File: src/rtl/yacht_pkg.sv
// -----------------------------------------------------------------------------
// yacht_pkg
//   Shared definitions for the Yacht turn/round controller: game constants,
//   scoring-category indices, the turn FSM state encoding and a helper that
//   decides whether a category selection may be committed.
//   No ports (package).
// -----------------------------------------------------------------------------
package yacht_pkg;

  // Game shape
  localparam int NUM_CAT   = 12;  // scoring categories == rounds per game
  localparam int MAX_ROLLS = 3;   // rolls allowed per turn

  // Field widths of the category / round / roll counters
  localparam int CAT_W   = 4;
  localparam int ROUND_W = 4;
  localparam int ROLLS_W = 2;

  // Scoring category indices
  localparam logic [CAT_W-1:0] CAT_ACES   = 4'd0;
  localparam logic [CAT_W-1:0] CAT_TWOS   = 4'd1;
  localparam logic [CAT_W-1:0] CAT_THREES = 4'd2;
  localparam logic [CAT_W-1:0] CAT_FOURS  = 4'd3;
  localparam logic [CAT_W-1:0] CAT_FIVES  = 4'd4;
  localparam logic [CAT_W-1:0] CAT_SIXES  = 4'd5;
  localparam logic [CAT_W-1:0] CAT_CHOICE = 4'd6;
  localparam logic [CAT_W-1:0] CAT_4KIND  = 4'd7;
  localparam logic [CAT_W-1:0] CAT_FULLH  = 4'd8;
  localparam logic [CAT_W-1:0] CAT_SSTR   = 4'd9;
  localparam logic [CAT_W-1:0] CAT_LSTR   = 4'd10;
  localparam logic [CAT_W-1:0] CAT_YACHT  = 4'd11;

  // Turn FSM states
  typedef enum logic [2:0] {
    IDLE      = 3'd0,  // waiting for the first roll of a turn
    ROLLING   = 3'd1,  // roll_en burst in progress
    DECIDE    = 3'd2,  // player may re-roll or confirm a category
    COMMIT    = 3'd3,  // single-cycle category commit
    GAME_OVER = 3'd4   // all categories used; only reset leaves
  } turn_state_e;

  // A selection is committable when it names a real category that has not
  // been scored yet. Out-of-range indices are rejected before the mask is
  // looked at so the lookup never reads past the top bit.
  function automatic logic cat_is_free(input logic [CAT_W-1:0]   sel,
                                       input logic [NUM_CAT-1:0] used);
    logic ok;
    ok = 1'b0;
    if (sel < CAT_W'(NUM_CAT)) begin
      ok = ~used[sel];
    end
    return ok;
  endfunction

endpackage

File: src/rtl/btn_debounce.sv
// -----------------------------------------------------------------------------
// btn_debounce
//   Brings a raw asynchronous push-button into the clock domain, debounces it
//   and emits a single-cycle pulse on each accepted press.
//
//   Ports
//     clk_i    in  1  system clock
//     reset_i  in  1  synchronous active-high reset (button treated as released)
//     btn_i    in  1  raw button level, asynchronous, active-high
//     press_o  out 1  one-cycle pulse on the rising edge of the debounced level
//
//   Latency from a clean button edge to press_o is 2 + DEBOUNCE_CYCLES cycles:
//   two synchronizer stages, then DEBOUNCE_CYCLES consecutive differing
//   samples before the debounced level flips (press_o is registered alongside
//   the level, so it adds no further cycle).
// -----------------------------------------------------------------------------
module btn_debounce #(
  parameter int DEBOUNCE_CYCLES = 250000
) (
  input  logic clk_i,
  input  logic reset_i,
  input  logic btn_i,
  output logic press_o
);

  localparam int CNT_W = (DEBOUNCE_CYCLES > 1) ? $clog2(DEBOUNCE_CYCLES) : 1;
  localparam logic [CNT_W-1:0] CNT_LAST = CNT_W'(DEBOUNCE_CYCLES - 1);

  logic             sync1_q, sync2_q;
  logic             level_q, level_d;
  logic             press_q, press_d;
  logic [CNT_W-1:0] cnt_q,   cnt_d;

  // The counter tracks how many consecutive samples the synchronized input
  // has disagreed with the accepted level; any agreeing sample restarts it.
  always_comb begin
    level_d = level_q;
    press_d = 1'b0;
    cnt_d   = '0;
    if (sync2_q != level_q) begin
      if (cnt_q == CNT_LAST) begin
        level_d = ~level_q;
        press_d = ~level_q;  // only the released->pressed flip is a press
      end else begin
        cnt_d = cnt_q + 1'b1;
      end
    end
  end

  always_ff @(posedge clk_i) begin
    if (reset_i) begin
      sync1_q <= 1'b0;
      sync2_q <= 1'b0;
      level_q <= 1'b0;
      press_q <= 1'b0;
      cnt_q   <= '0;
    end else begin
      sync1_q <= btn_i;
      sync2_q <= sync1_q;
      level_q <= level_d;
      press_q <= press_d;
      cnt_q   <= cnt_d;
    end
  end

  assign press_o = press_q;

endmodule

File: src/rtl/yacht_turn_ctrl.sv
// -----------------------------------------------------------------------------
// yacht_turn_ctrl
//   Turn/round controller sitting in front of the dice manager. Debounces the
//   Roll and Confirm buttons, issues ROLL_CYCLES-long roll_en bursts, limits a
//   turn to MAX_ROLLS rolls (first roll of a turn always rolls every die),
//   validates and commits the chosen scoring category and counts the rounds
//   up to game over.
//
//   Ports
//     clk          in  1   system clock
//     reset        in  1   synchronous active-high reset
//     roll_btn     in  1   raw Roll button (async, active-high)
//     confirm_btn  in  1   raw Confirm button (async, active-high)
//     hold_sw      in  5   hold switches, bit i holds die i+1
//     cat_sel      in  4   selected category, 0..11
//     roll_en      out 1   high for the whole roll burst
//     hold_out     out 5   hold mask for the dice manager
//     roll_count   out 2   rolls completed this turn, 0..3
//     round_num    out 4   current round, 0..11 (stays 11 after game over)
//     cat_used     out 12  bit k set once category k is committed
//     cat_commit   out 1   one-cycle pulse, cat_idx valid while high
//     cat_idx      out 4   category being committed
//     cat_err      out 1   one-cycle pulse after a rejected confirm
//     game_over    out 1   level, high after the final commit
// -----------------------------------------------------------------------------
module yacht_turn_ctrl
  import yacht_pkg::*;
#(
  parameter int DEBOUNCE_CYCLES = 250000,
  parameter int ROLL_CYCLES     = 25000000
) (
  input  logic               clk,
  input  logic               reset,
  input  logic               roll_btn,
  input  logic               confirm_btn,
  input  logic [4:0]         hold_sw,
  input  logic [CAT_W-1:0]   cat_sel,
  output logic               roll_en,
  output logic [4:0]         hold_out,
  output logic [ROLLS_W-1:0] roll_count,
  output logic [ROUND_W-1:0] round_num,
  output logic [NUM_CAT-1:0] cat_used,
  output logic               cat_commit,
  output logic [CAT_W-1:0]   cat_idx,
  output logic               cat_err,
  output logic               game_over
);

  localparam int BURST_W = (ROLL_CYCLES > 1) ? $clog2(ROLL_CYCLES) : 1;
  localparam logic [BURST_W-1:0] BURST_LAST = BURST_W'(ROLL_CYCLES - 1);
  localparam logic [ROLLS_W-1:0] ROLLS_MAX  = ROLLS_W'(MAX_ROLLS);
  localparam logic [ROUND_W-1:0] ROUND_LAST = ROUND_W'(NUM_CAT - 1);
  localparam logic [NUM_CAT-1:0] CAT_ONE    = {{(NUM_CAT-1){1'b0}}, 1'b1};

  logic roll_p;
  logic confirm_p;

  turn_state_e        state_q,      state_d;
  logic [BURST_W-1:0] burst_q,      burst_d;
  logic [ROLLS_W-1:0] roll_count_q, roll_count_d;
  logic [ROUND_W-1:0] round_q,      round_d;
  logic [NUM_CAT-1:0] cat_used_q,   cat_used_d;
  logic [CAT_W-1:0]   cat_idx_q,    cat_idx_d;
  logic               cat_err_q,    cat_err_d;

  btn_debounce #(
    .DEBOUNCE_CYCLES (DEBOUNCE_CYCLES)
  ) u_roll_db (
    .clk_i   (clk),
    .reset_i (reset),
    .btn_i   (roll_btn),
    .press_o (roll_p)
  );

  btn_debounce #(
    .DEBOUNCE_CYCLES (DEBOUNCE_CYCLES)
  ) u_confirm_db (
    .clk_i   (clk),
    .reset_i (reset),
    .btn_i   (confirm_btn),
    .press_o (confirm_p)
  );

  // Next-state logic. Press pulses last a single cycle, so any press that
  // arrives in a state that does not act on it is simply dropped.
  always_comb begin
    state_d      = state_q;
    burst_d      = burst_q;
    roll_count_d = roll_count_q;
    round_d      = round_q;
    cat_used_d   = cat_used_q;
    cat_idx_d    = cat_idx_q;
    cat_err_d    = 1'b0;

    unique case (state_q)
      IDLE: begin
        if (roll_p) begin
          burst_d = BURST_LAST;
          state_d = ROLLING;
        end
      end

      ROLLING: begin
        if (burst_q == '0) begin
          roll_count_d = roll_count_q + 1'b1;
          state_d      = DECIDE;
        end else begin
          burst_d = burst_q - 1'b1;
        end
      end

      DECIDE: begin
        // Confirm has priority over a simultaneous roll press.
        if (confirm_p) begin
          if (cat_is_free(cat_sel, cat_used_q)) begin
            cat_idx_d = cat_sel;
            state_d   = COMMIT;
          end else begin
            cat_err_d = 1'b1;
          end
        end else if (roll_p && (roll_count_q < ROLLS_MAX)) begin
          burst_d = BURST_LAST;
          state_d = ROLLING;
        end
      end

      COMMIT: begin
        cat_used_d   = cat_used_q | (CAT_ONE << cat_idx_q);
        roll_count_d = '0;
        if (round_q == ROUND_LAST) begin
          state_d = GAME_OVER;
        end else begin
          round_d = round_q + 1'b1;
          state_d = IDLE;
        end
      end

      GAME_OVER: begin
        state_d = GAME_OVER;
      end

      default: begin
        state_d = IDLE;
      end
    endcase
  end

  always_ff @(posedge clk) begin
    if (reset) begin
      state_q      <= IDLE;
      roll_count_q <= '0;
      round_q      <= '0;
      cat_used_q   <= '0;
      cat_idx_q    <= '0;
      cat_err_q    <= 1'b0;
    end else begin
      state_q      <= state_d;
      roll_count_q <= roll_count_d;
      round_q      <= round_d;
      cat_used_q   <= cat_used_d;
      cat_idx_q    <= cat_idx_d;
      cat_err_q    <= cat_err_d;
    end
  end

  // The burst counter is reloaded on every entry to ROLLING, so it needs no
  // reset of its own.
  always_ff @(posedge clk) begin
    burst_q <= burst_d;
  end

  // On the first roll of a turn every die must roll, so holds are masked off.
  assign hold_out   = (roll_count_q == '0) ? 5'b00000 : hold_sw;
  assign roll_en    = (state_q == ROLLING);
  assign cat_commit = (state_q == COMMIT);
  assign game_over  = (state_q == GAME_OVER);
  assign roll_count = roll_count_q;
  assign round_num  = round_q;
  assign cat_used   = cat_used_q;
  assign cat_idx    = cat_idx_q;
  assign cat_err    = cat_err_q;

endmodule

File: config.mk
export PLATFORM = asap7
export DESIGN_NAME = yacht_turn_ctrl
export DESIGN_NICKNAME = d
export VERILOG_FILES = /design/src/rtl/yacht_pkg.sv /design/src/rtl/btn_debounce.sv /design/src/rtl/yacht_turn_ctrl.sv
export SDC_FILE = /design/constraint.sdc
export NUM_CORES = 1
export LEC_CHECK = 0
export BUFFER_PORTS_ARGS = -buffer_cell BUFx2_ASAP7_75t_R
export CORE_MARGIN = 1.5
export CORE_UTILIZATION = 35
export CORNER = TC
export CTS_CLUSTER_DIAMETER = 30
export DETAILED_ROUTE_END_ITERATION = 10
export PLACE_DENSITY_LB_ADDON = 0.3
export SLEW_MARGIN = 20
export SYNTH_ARGS = -nofsm -noshare
export SYNTH_HDL_FRONTEND = slang
export SYNTH_HIERARCHICAL = 1
export SYNTH_MINIMUM_KEEP_SIZE = 0
export SYNTH_SLANG_ARGS = --single-unit
File: constraint.sdc
# times in ps, capacitances in fF
create_clock -name clk -period 310 [get_ports clk]
set_input_delay 31 -clock clk [delete_from_list [all_inputs] [get_ports clk]]
set_output_delay 31 -clock clk [all_outputs]
set_load 1 [all_outputs]
### Word level (Yosys, flattened, before mapping)

Index checks and enable logic that the tools add are counted.

* add/subtract/negate cells: 5
* reductions and logical operators: 18
* magnitude comparators: 3
* multiplexer cells: 21
* shifts and indexed selects: 1
* bitwise gates (word level): 11
* eq/ne operators: 16

Operators by type and width (number)
* $mux 25: 4
* $pmux 25 s3: 1
* $add 18x1->18 const B: 2
* $eq 18x18->1 const B: 2
* $logic_not 25->1: 1
* $sub 25x1->25 const B: 1
* $mux 3: 6
* $pmux 3 s5: 1
* $reduce_or 3->1: 5
* $or 12x12->12: 1
* $shl 1x4->12 const A: 1
* $not 1->1: 10
* $reduce_and 2->1: 4
* $eq 3x2->1 const B: 2
* $ne 2x2->1 const B: 3
* $lt 4x5->1 const B: 1
* $mux 1: 5
* $mux 5: 1
* $reduce_and 5->1: 1
* $add 4x1->4 const B: 1
* $bmux 1 s4: 1
* $eq 4x4->1 const B: 1
* $lt 4x4->1 const B: 1
* $ne 2x1->1 const B: 2
* other kinds (16): 17

* output and inout port bits: 31
* flip-flop bits (word level): 95
* input bits: 13
* logic and storage cells: 92

### Depth between registers and ports, before layout

Gate-level depths: netlist of run 1.

* word-level depth: 9
* mapped depth: 8
* mapped depth without buffers: 7

### Cells and area by module

Netlist of run 1, hierarchy kept.

By module, submodules not included
* yacht_turn_ctrl: instances 1, area an instance 40.008 um^2, sequential area each 14.872 um^2, cells an instance 313
* btn_debounce: instances 2, area an instance 14.842 um^2, sequential area each 6.415 um^2, cells an instance 102

### Worst setup path after synthesis of run 1

Ideal clock, no wire load.

* kind: register to register
* from: register burst_q[1]
* to: register roll_count_q[1] (netlist: roll_count[1])
* cell stages (with the launch flop): 7
* arrival time: 287.0 ps
* clock period less this slack: 306.9 ps
* slack: 3.1 ps
* library setup time: 19.9 ps
* required time: 290.1 ps
* buffers on the path: 0
* path through: DFFHQNx1 > AND5x2 > AND4x2 > AND3x4 > OA21x2 > AND4x1 > OA31x2

* longest elaborated chain between the ends: 3

Ends and longest elaborated chain
* start, declared: line yacht_turn_ctrl.sv:59 `logic [BURST_W-1:0] burst_q, burst_d;`
* start signal, assigned: line yacht_turn_ctrl.sv:169 `burst_q <= burst_d;`
* $logic_not 25->1: line yacht_turn_ctrl.sv:104 `if (burst_q == '0) begin`
* $ne 2x1->1 (no source line)
* $reduce_and 2->1 (no source line)
* end signal, assigned: line yacht_turn_ctrl.sv:158 `roll_count_q <= roll_count_d;`
* end, declared: line yacht_turn_ctrl.sv:60 `logic [ROLLS_W-1:0] roll_count_q, roll_count_d;`

No other way between the ends.
A chain may end at the register's enable or synchronous reset.

### Final worst setup path of run 1

* from: register burst_q[18]
* to: register roll_count_q[1] (netlist: roll_count[1])

Same word-level chain as after synthesis.

==> results of run 1 <==
report_power, final:
| group | switching (mW) | internal [mW] |
|---|---|---|
| Sequential | 0.0150 | 0.394 |
| Clock | 0.125 | 0.116 |
| Combinational | 0.0445 | 0.0492 |
per-layer routing:
metal | vias to the layer above | track usage (%) | part of all wire, % | wire length, µm
M7 | - | 0 | 0 | 0
M6 | 0 | 0 | 0 | 0
M3 | 152 | 10.9 | 51 | 644
M1 | 1930 | - | - | -
M5 | 2 | 1.38 | 2.7 | 34
M4 | 49 | 1.75 | 4.5 | 57
M2 | 2581 | 11.4 | 41 | 522
kinds of logic (layout without fill, tap and decap cells):
| group | after synthesis | count (layout) | share of synthesized area (%) |
|---|---|---|---|
| compound gates | 91 | 91 | 16.0 |
| xor+xnor | 24 | 24 | 5.52 |
| buf+inv | 80 | 154 | 6.44 |
| flops | 95 | 95 | 39.7 |
| simple gates | 227 | 227 | 32.3 |
path summary, 6_finish.rpt:
kind,to,slack (ps),cells past startpoint
hold reg to reg,u_confirm_db/sync2_q,47,1
hold / removal,cat_idx[1],6,2
setup reg to reg,roll_count[1],13,6
setup / recovery,roll_count[1],13,6
sequential cells by signal (all words and copies together), names as in the netlist:
signal                flops
roll_count                2
u_confirm_db/level_q      1
u_roll_db/press_o         1
u_roll_db/sync2_q         1
cat_err                   1
cat_used                 12
u_confirm_db/sync1_q      1
round_num                 4
u_roll_db/sync1_q         1
burst_q                  25
state_q                   3
u_roll_db/cnt_q          18
u_confirm_db/cnt_q       18
u_confirm_db/sync2_q      1
u_roll_db/level_q         1
cat_idx                   4
u_confirm_db/press_o      1
layout make-up:
class / instances / area, µm²
clock inverter: 3 / 0.248
tap: 102 / 2.97
clock buffer: 12 / 1.76
multi-input combinational: 342 / 37.5
sequential: 95 / 27.7
fill: 897 / 115
inverter: 58 / 2.54
timing repair buffer: 81 / 6.40
critical path, cell delays in order, from the launching register on:
cell and delay (ps):
DFFHQNx1 63, AND4x1 37, AND5x1 60, AND3x4 42, OA21x2 23, AND4x1 33
OA31x2 27
cell usage in the layout, fill, tap and decap left out, types with 2 or more instances in the layout:
cell,count
NAND2x1,43
AND3x2,12
OA31x2,5
OAI21x1,20
AND3x4,2
NAND3x1,4
AND4x2,4
AO21x1,9
AND2x2,20
AOI21x1,15
OR5x1,5
OR2x2,12
AND4x1,14
INVx3,2
OR4x1,24
AO31x2,2
OR4x2,2
NOR3x1,4
INVx1,58
XOR2x2,13
XNOR2x2,11
BUFx3,29
AND5x1,3
BUFx10,2
BUFx2,51
BUFx4,9
OA21x2,13
OR3x1,32
NOR2x1,16
AND2x4,8
DFFHQNx1,95
AND3x1,21
OA211x2,23
per-stage QoR:
step,util (%),std cells
2_1_floorplan,-,517
3_3_place_gp,39.3,668
3_5_place_dp,39.3,668
4_1_cts,40.6,690
5_1_grt,40.8,693
6_report,40.8,693
timing repair:
action	CTS	global route
setup buffers	0	2
endpoints found under the hold margin	4	1
setup endpoints to repair	0	1
hold buffers	7	1
==> results.yml, run 1 <==
detailed_routing:
  wirelength_um: 1260
  wl_per_cell_um: 1.82
  viasPerCell: 6.80
  vias: 4714
  antenna_left: 0
  drt_pass1_iterations: 4
  drc: 0
  drt_iter0_markers: 112
clock_tree:
  htree_levels: 3
  clk_path_buf_depth: 2
  clkLatencyLatePin_ps: 67
  cts_sinks: 95
  root_buffer: "BUFx4"
  cts_buffers: 9
  path_clk_slew_ps: 29
  cts_tree: "built"
  ctsResizeCount: 0
synth:
  netlist_area_um2: 69.7
  yosysTopAreaCell: "DFFHQNx1"
  synthFlopType: "DFFHQNx1"
  async_reset_ff_share_pct: 0
  yosysWarnings: 34
  synth_seq_cells: 95
  syn_area_per_cell_um2: 0.135
  synth-seq-area-share_pct: 39.7
  synth_cell_type_count: 36
  synth_nets: 530
  synth_top_cell_area_share_pct: 39.7
  synth_area_leaders: "DFFHQNx1, NAND2x1, OR3x1, OA211x2, INVx1"
  synth_common_cells: "DFFHQNx1, INVx1, NAND2x1"
  synth.most_common_cell: "DFFHQNx1"
  syn_inst: 517
timing:
  final.setup.tns_ps: 0
  fmax_mhz: 3370
  setup_viol: 0
  setup_ws_ps: 12.9
  rsz0062_at_grt: "no"
  hold_viol_final: 0
  skew_ps: 4.71
  worst_slew_pin_slew_ps: 98.6
  drv_slew: 0
  period_minus_slack_ps: 297
  period_share_pct: 95.8
  relSlewSlack_pct: 69.2
  whs_ps: 6.43
placed_design:
  port_buffers: 43
  dp.final_hpwl_um: 942
  placed_area_um2: 76.4
  dp_slack_ps: 12.0
  gp_congestion: 0.544
setup_path:
  arrival_ps: 352
  cp_data_required_time_ps: 365
  endpoint_kind: "flip-flop"
  r2r-start: "burst_q[18]"
  crit_path_start_kind: "flip-flop"
  worstSetupStartpoint: "burst_q[18]"
  critPathKind: "flip-flop to flip-flop"
  crit_fanout: 8
global_route:
  grt_max_degree: 19
  grt_pass1_wl_um: 2070
  gr-total-overflow: 0
  grt_pass1_vias: 4475
  track_usage_pct: 5.25
floorplanning:
  die_area_um2: 293
  dieHeight_um: 17.1
  ioPinCount: 44
  std_cell_rows: 51
  coreArea_um2: 194
  initial_utilization_pct: 35.9
  die_w_um: 17.1
layout:
  n_antenna_cell: 0
  drive_above_1_share_pct: 38.1
  design_area_um2: 79.1
  nNetsFinal: 600
  area_growth_pct: 13.5
job:
  drv_cap: 0
pwr:
  total_leakage_power_nw: 76.6
  max-vdd-ir-drop_mv: 2.92
  totalPowerFinal_uw: 744
  power_density_nw_per_um2: 9400
status:
  outcome: "finished, final reports clean"
worst_hold_path:
  min_from: "cat_sel[1]"
  min_path_type: "input port to flip-flop"
Note: power is estimated with default switching activity, not from simulation.
==> inputs of run 2 (changes only) <==
--- a/config.mk
+++ b/config.mk
@@ -6,6 +6,7 @@
 export NUM_CORES = 1
 export LEC_CHECK = 0
 export BUFFER_PORTS_ARGS = -buffer_cell BUFx2_ASAP7_75t_R
+export CORE_ASPECT_RATIO = 0.5
 export CORE_MARGIN = 1.5
 export CORE_UTILIZATION = 35
 export CORNER = TC
==> constraint.sdc (replaced) <==
# times in ps, capacitances in fF
create_clock -name clk -period 340 [get_ports clk]
set_input_delay 34 -clock clk [delete_from_list [all_inputs] [get_ports clk]]
set_output_delay 34 -clock clk [all_outputs]
set_load 1 [all_outputs]
==> run 2 against run 1 <==
  * Final cell count fell by 7.2%
  * Largest cell class unchanged
  * Largest power group unchanged
  * Critical path depth fell by 1
  * Via count fell by 4.0%
==> results.yml, run 2 (synthesis results as in run 1) <==
status:
  outcome: "finished, final reports clean"
setup_path:
  r2r_slack_ps: 29
  crit_slowest_cell: "DFFHQNx1"
  worst_path_most_repeated_cell: "INVx1"
  worstSetupStartpoint: "state_q[2]"
  crit_path_start_kind: "flip-flop"
  cp_data_required_time_ps: 306
  arrival_ps: 286
  cpPeakStageDelay_ps: 79
  crit_fanout: 8
  critPathKind: "flip-flop to primary output"
  cp_num_buf_inv: 4
  critical_path.top_delay_family: "buffers and inverters"
  r2r-start: "burst_q[16]"
  endpoint_kind: "primary output"
  path_cells: "INVx1 > OR3x1 > BUFx3 > INVx1 > BUFx2"
layout:
  design_area_um2: 77.1
  area_growth_pct: 10.7
  fill_cells: 911
  final_cell_mix: "DFFHQNx1, INVx1, BUFx2"
  largest_register_ffs: 25
  nNetsFinal: 579
  regMostFlops: "burst_q"
  drive_above_1_share_pct: 35.9
  n_antenna_cell: 0
  final_common_cell: "DFFHQNx1"
  top_regs: "burst_q x25, u_confirm_db/cnt_q x18, u_roll_db/cnt_q x18"
floorplanning:
  initial_utilization_pct: 36.0
  coreArea_um2: 194
  dieHeight_um: 13.0
  die_area_um2: 298
  std_cell_rows: 36
  die_w_um: 23.0
  ioPinCount: 44
timing:
  period_minus_slack_ps: 320
  hold_viol_final: 0
  fmax_mhz: 3120
  skew_ps: 6.48
  final.setup.tns_ps: 0
  period_share_pct: 94.2
  setup_viol: 0
  worst_slew_pin_slew_ps: 103
  relSlewSlack_pct: 67.8
  rsz0062_at_grt: "no"
  drv_slew: 0
  whs_ps: 6.69
detailed_routing:
  vias: 4526
  drc: 0
  m2Wirelength_um: 512
  drt_pass1_iterations: 4
  dr.max_layer_used: "M5"
  dr_wl_m3_um: 568
  drt_iter0_markers: 114
  wirelength_um: 1170
  antenna_left: 0
  dr_wl_m4_um: 44
  viasPerCell: 7.04
  wl_per_cell_um: 1.83
pwr:
  combPwrFrac_pct: 10.9
  max-vdd-ir-drop_mv: 2.50
  swShare_pct: 26.0
  total_leakage_power_nw: 73.1
  totalPowerFinal_uw: 698
  seq_power_share_pct: 53.7
  power_density_nw_per_um2: 9050
  internal_power_uw: 516
  p_switching_uw: 182
  p_clk_share_pct: 35.4
global_route:
  grt_max_degree: 19
  track_usage_pct: 4.86
  grt_pass1_vias: 4329
  grt_pass1_wl_um: 1950
  gr-total-overflow: 0
clock_tree:
  clkLatencyLatePin_ps: 68
  ctsResizeCount: 0
  cts_sinks: 95
  cts_buffers: 9
  cts_tree: "built"
  path_clk_slew_ps: 33
  clk_path_buf_depth: 2
  cts_setup_buffers: 0
  root_buffer: "BUFx4"
  htree_levels: 3
  cts_hold_buf: 6
worst_hold_path:
  min_path_type: "input port to flip-flop"
  min_from: "reset"
placed_design:
  port_buffers: 43
  placed_area_um2: 73.8
  gp_congestion: 0.561
  dp.final_hpwl_um: 873
job:
  drv_cap: 0
-- run 2: worst paths after layout --
kind / cells past startpoint / end
max reg2reg: 6 / roll_count[1]
min reg2reg: 1 / u_roll_db/sync2_q
max: 5 / cat_commit
min: 4 / u_confirm_db/sync2_q
-- run 2: layout make-up --
class | instances | area, µm² | area share [%]
clock inverter | 5 | 0.991 | 1.29
inverter | 58 | 2.54 | 3.29
tap | 72 | 2.10 | 2.72
timing repair buffer | 60 | 4.52 | 5.86
multi-input combinational | 342 | 37.5 | 48.6
sequential | 95 | 27.7 | 35.9
clock buffer | 11 | 1.79 | 2.32
-- run 2: metrics by stage --
stage               instances  setup WS, ps  util [%]
floorplan                 517          33.1         -
global placement          620          31.9      38.1
detailed placement        620          30.4      38.1
CTS                       642          17.5      39.8
global route              643          7.36      39.8
finish                    643          19.8      39.8
-- run 2: worst reg2reg max path: stages (launching register included) --
cell and delay, ps:
DFFHQNx1 69, AND4x1 44, AND5x1 61, AND3x4 42
OA21x2 24, AND4x1 33, OA31x2 27
-- run 2: power groups by stage --
stage          Clock, mW  Combinational (mW)  Sequential [mW]
6_report           0.247              0.0764            0.375
5_1_grt            0.261              0.0802            0.376
4_1_cts            0.252              0.0764            0.375
3_5_place_dp           0              0.0751            0.390
3_3_place_gp           0              0.0746            0.390
2_1_floorplan          0              0.0652            0.389
-- run 2: per-layer routing --
| layer | up-vias | GRT usage (%) |
|---|---|---|
| M7 | - | 0 |
| M1 | 1889 | - |
| M2 | 2451 | 10.8 |
| M5 | 0 | 1.57 |
| M6 | 0 | 0 |
| M4 | 52 | 1.40 |
| M3 | 134 | 9.88 |
==> inputs of run 3 (changes only) <==
--- a/config.mk
+++ b/config.mk
@@ -5,13 +5,13 @@
 export SDC_FILE = /design/constraint.sdc
 export NUM_CORES = 1
 export LEC_CHECK = 0
-export BUFFER_PORTS_ARGS = -buffer_cell BUFx2_ASAP7_75t_R
 export CORE_ASPECT_RATIO = 0.5
 export CORE_MARGIN = 1.5
 export CORE_UTILIZATION = 35
 export CORNER = TC
 export CTS_CLUSTER_DIAMETER = 30
 export DETAILED_ROUTE_END_ITERATION = 10
+export DONT_BUFFER_PORTS = 1
 export PLACE_DENSITY_LB_ADDON = 0.3
 export SLEW_MARGIN = 20
 export SYNTH_ARGS = -nofsm -noshare
==> run 3 against run 2 <==
  * Via count shrank 2.7%
  * Sequential power barely moved
  * Setup slack improved by 7.2 ps
  * Final area decreased by 4.2%
  * Critical path depth fell by 1
  * Final cell count shrank 6.1%
  * Clock-buffer cell count increased by 1
  * Total power is 4.7% lower
  * Largest cell class unchanged
==> results.yml, run 3 (synthesis results as in run 1) <==
status:
  outcome: "finished, final reports clean"
floorplanning:
  coreArea_um2: 194
  die_w_um: 23.0
  ioPinCount: 44
  std_cell_rows: 36
  die_area_um2: 298
  initial_utilization_pct: 36.0
  dieHeight_um: 13.0
worst_hold_path:
  hold_depth: 3
  min_path_type: "input port to flip-flop"
  min_from: "cat_sel[0]"
  min_to: "cat_idx[2]"
timing:
  setup_viol: 0
  relSlewSlack_pct: 65.1
  skew_ps: 5.78
  period_minus_slack_ps: 313
  rsz0062_at_grt: "no"
  period_share_pct: 92.0
  fmax_mhz: 3200
  worst_slew_pin_slew_ps: 112
  hold_viol_final: 0
  final.setup.tns_ps: 0
  drv_slew: 0
global_route:
  grt_max_degree: 21
  gr-total-overflow: 0
  track_usage_pct: 4.91
  grt_pass1_vias: 4155
  grt_pass1_wl_um: 1940
setup_path:
  r2r_slack_ps: 28
  ff2ff_path_depth: 6
  arrival_ps: 279
  endpoint_kind: "primary output"
  r2r-start: "state_q[0]"
  critPathKind: "flip-flop to primary output"
  cp_data_required_time_ps: 306
  reg2reg_to: "burst_q[13]"
  crit_fanout: 7
  crit_path_start_kind: "flip-flop"
clock_tree:
  cts_buffers: 9
  clkLatencyLatePin_ps: 67
  ctsResizeCount: 0
  path_clk_slew_ps: 31
  cts_sinks: 95
  htree_levels: 3
  root_buffer: "BUFx4"
  cts_tree: "built"
  clk_path_buf_depth: 2
detailed_routing:
  wirelength_um: 1180
  viasPerCell: 7.29
  vias: 4404
  drt_pass1_iterations: 4
  dr_wl_m3_um: 590
  m2Wirelength_um: 484
  wl_per_cell_um: 1.95
  drt_iter0_markers: 68
  dr.max_layer_used: "M5"
  drc: 0
  antenna_left: 0
  dr_wl_m4_um: 56
layout:
  drive_above_1_share_pct: 31.2
  top_regs: "burst_q x25, u_confirm_db/cnt_q x18, u_roll_db/cnt_q x18"
  area_growth_pct: 6.03
  final_util_pct: 38.2
  nNetsFinal: 540
  n_antenna_cell: 0
  largest_register_ffs: 25
  final_common_cell: "DFFHQNx1"
  design_area_um2: 73.9
  fin_cells: 604
  fill_cells: 899
  final_cell_mix: "DFFHQNx1, INVx1, NAND2x1"
  regMostFlops: "burst_q"
pwr:
  seq_power_share_pct: 56.4
  totalPowerFinal_uw: 666
  internal_power_uw: 496
  max-vdd-ir-drop_mv: 2.70
  total_leakage_power_nw: 67.5
  power_density_nw_per_um2: 9010
  p_switching_uw: 169
  p_clk_share_pct: 32.7
  swShare_pct: 25.4
  combPwrFrac_pct: 10.9
placed_design:
  port_buffers: 0
  dp.final_hpwl_um: 842
  dp_cells: 574
  gp_congestion: 0.562
  placed_area_um2: 70.5
job:
  drv_cap: 0
[run 3: cell types whose count changed in the layout (fill, tap and decap cells not counted), sizes merged]
cell | previous run | this run
BUF | 71 | 33
INV | 61 | 60
[run 3: power groups by stage]
stage / registers [mW] / logic, mW / clock network [mW]
6_report: 0.375 / 0.0725 / 0.218
5_1_grt: 0.376 / 0.0769 / 0.233
4_1_cts: 0.375 / 0.0729 / 0.223
3_5_place_dp: 0.390 / 0.0683 / 0
3_3_place_gp: 0.390 / 0.0683 / 0
2_1_floorplan: 0.389 / 0.0652 / 0
[run 3: per-stage QoR]
step	hold WS [ps]	worst slack, ps
after floorplan	29.5	33.1
after global placement	32.4	33.6
after detailed placement	32.8	30.0
after CTS	0.774	28.0
after global routing	0.671	14.2
final	3.89	27.0
[run 3: final cells by class]
| type | count | area [µm²] | share of cell area [%] |
|---|---|---|---|
| Multi-Input combinational cell | 342 | 37.5 | 50.7 |
| Sequential cell | 95 | 27.7 | 37.5 |
| Inverter | 58 | 2.54 | 3.43 |
| Tap cell | 72 | 2.10 | 2.84 |
| Clock buffer | 12 | 1.63 | 2.21 |
| Timing Repair Buffer | 21 | 1.63 | 2.21 |
| Clock inverter | 4 | 0.787 | 1.07 |
[run 3: per-layer routing]
layer / up-vias / global-route usage (%)
M1: 1811 / -
M2: 2377 / 10.7
M3: 163 / 10.2
M4: 53 / 1.53
M5: 0 / 1.32
M6: 0 / 0
M7: - / 0
[run 3: what timing repair did]
item | in CTS | in global routing
setup endpoints to repair | 0 | 0
setup buffers | 0 | 0
hold buffers | 14 | 0
endpoints found under the hold margin | 35 | 0
[run 3: worst max path at each step]
stage	to	slack [ps]	cells after the start	start
CTS	roll_en	28	4	state_q[2]
global route	roll_en	14	4	state_q[2]
floorplan	roll_count[1]	33	6	burst_q[1]
detailed placement	roll_count[1]	30	6	burst_q[17]
finish	roll_en	27	4	state_q[2]
global placement	roll_count[1]	34	6	burst_q[16]
[run 3: critical path, cell delays in order (launching register included)]
cell	delay (ps)
DFFHQNx1	79
INVx1	33
OR3x1	52
INVx1	20
BUFx3	26
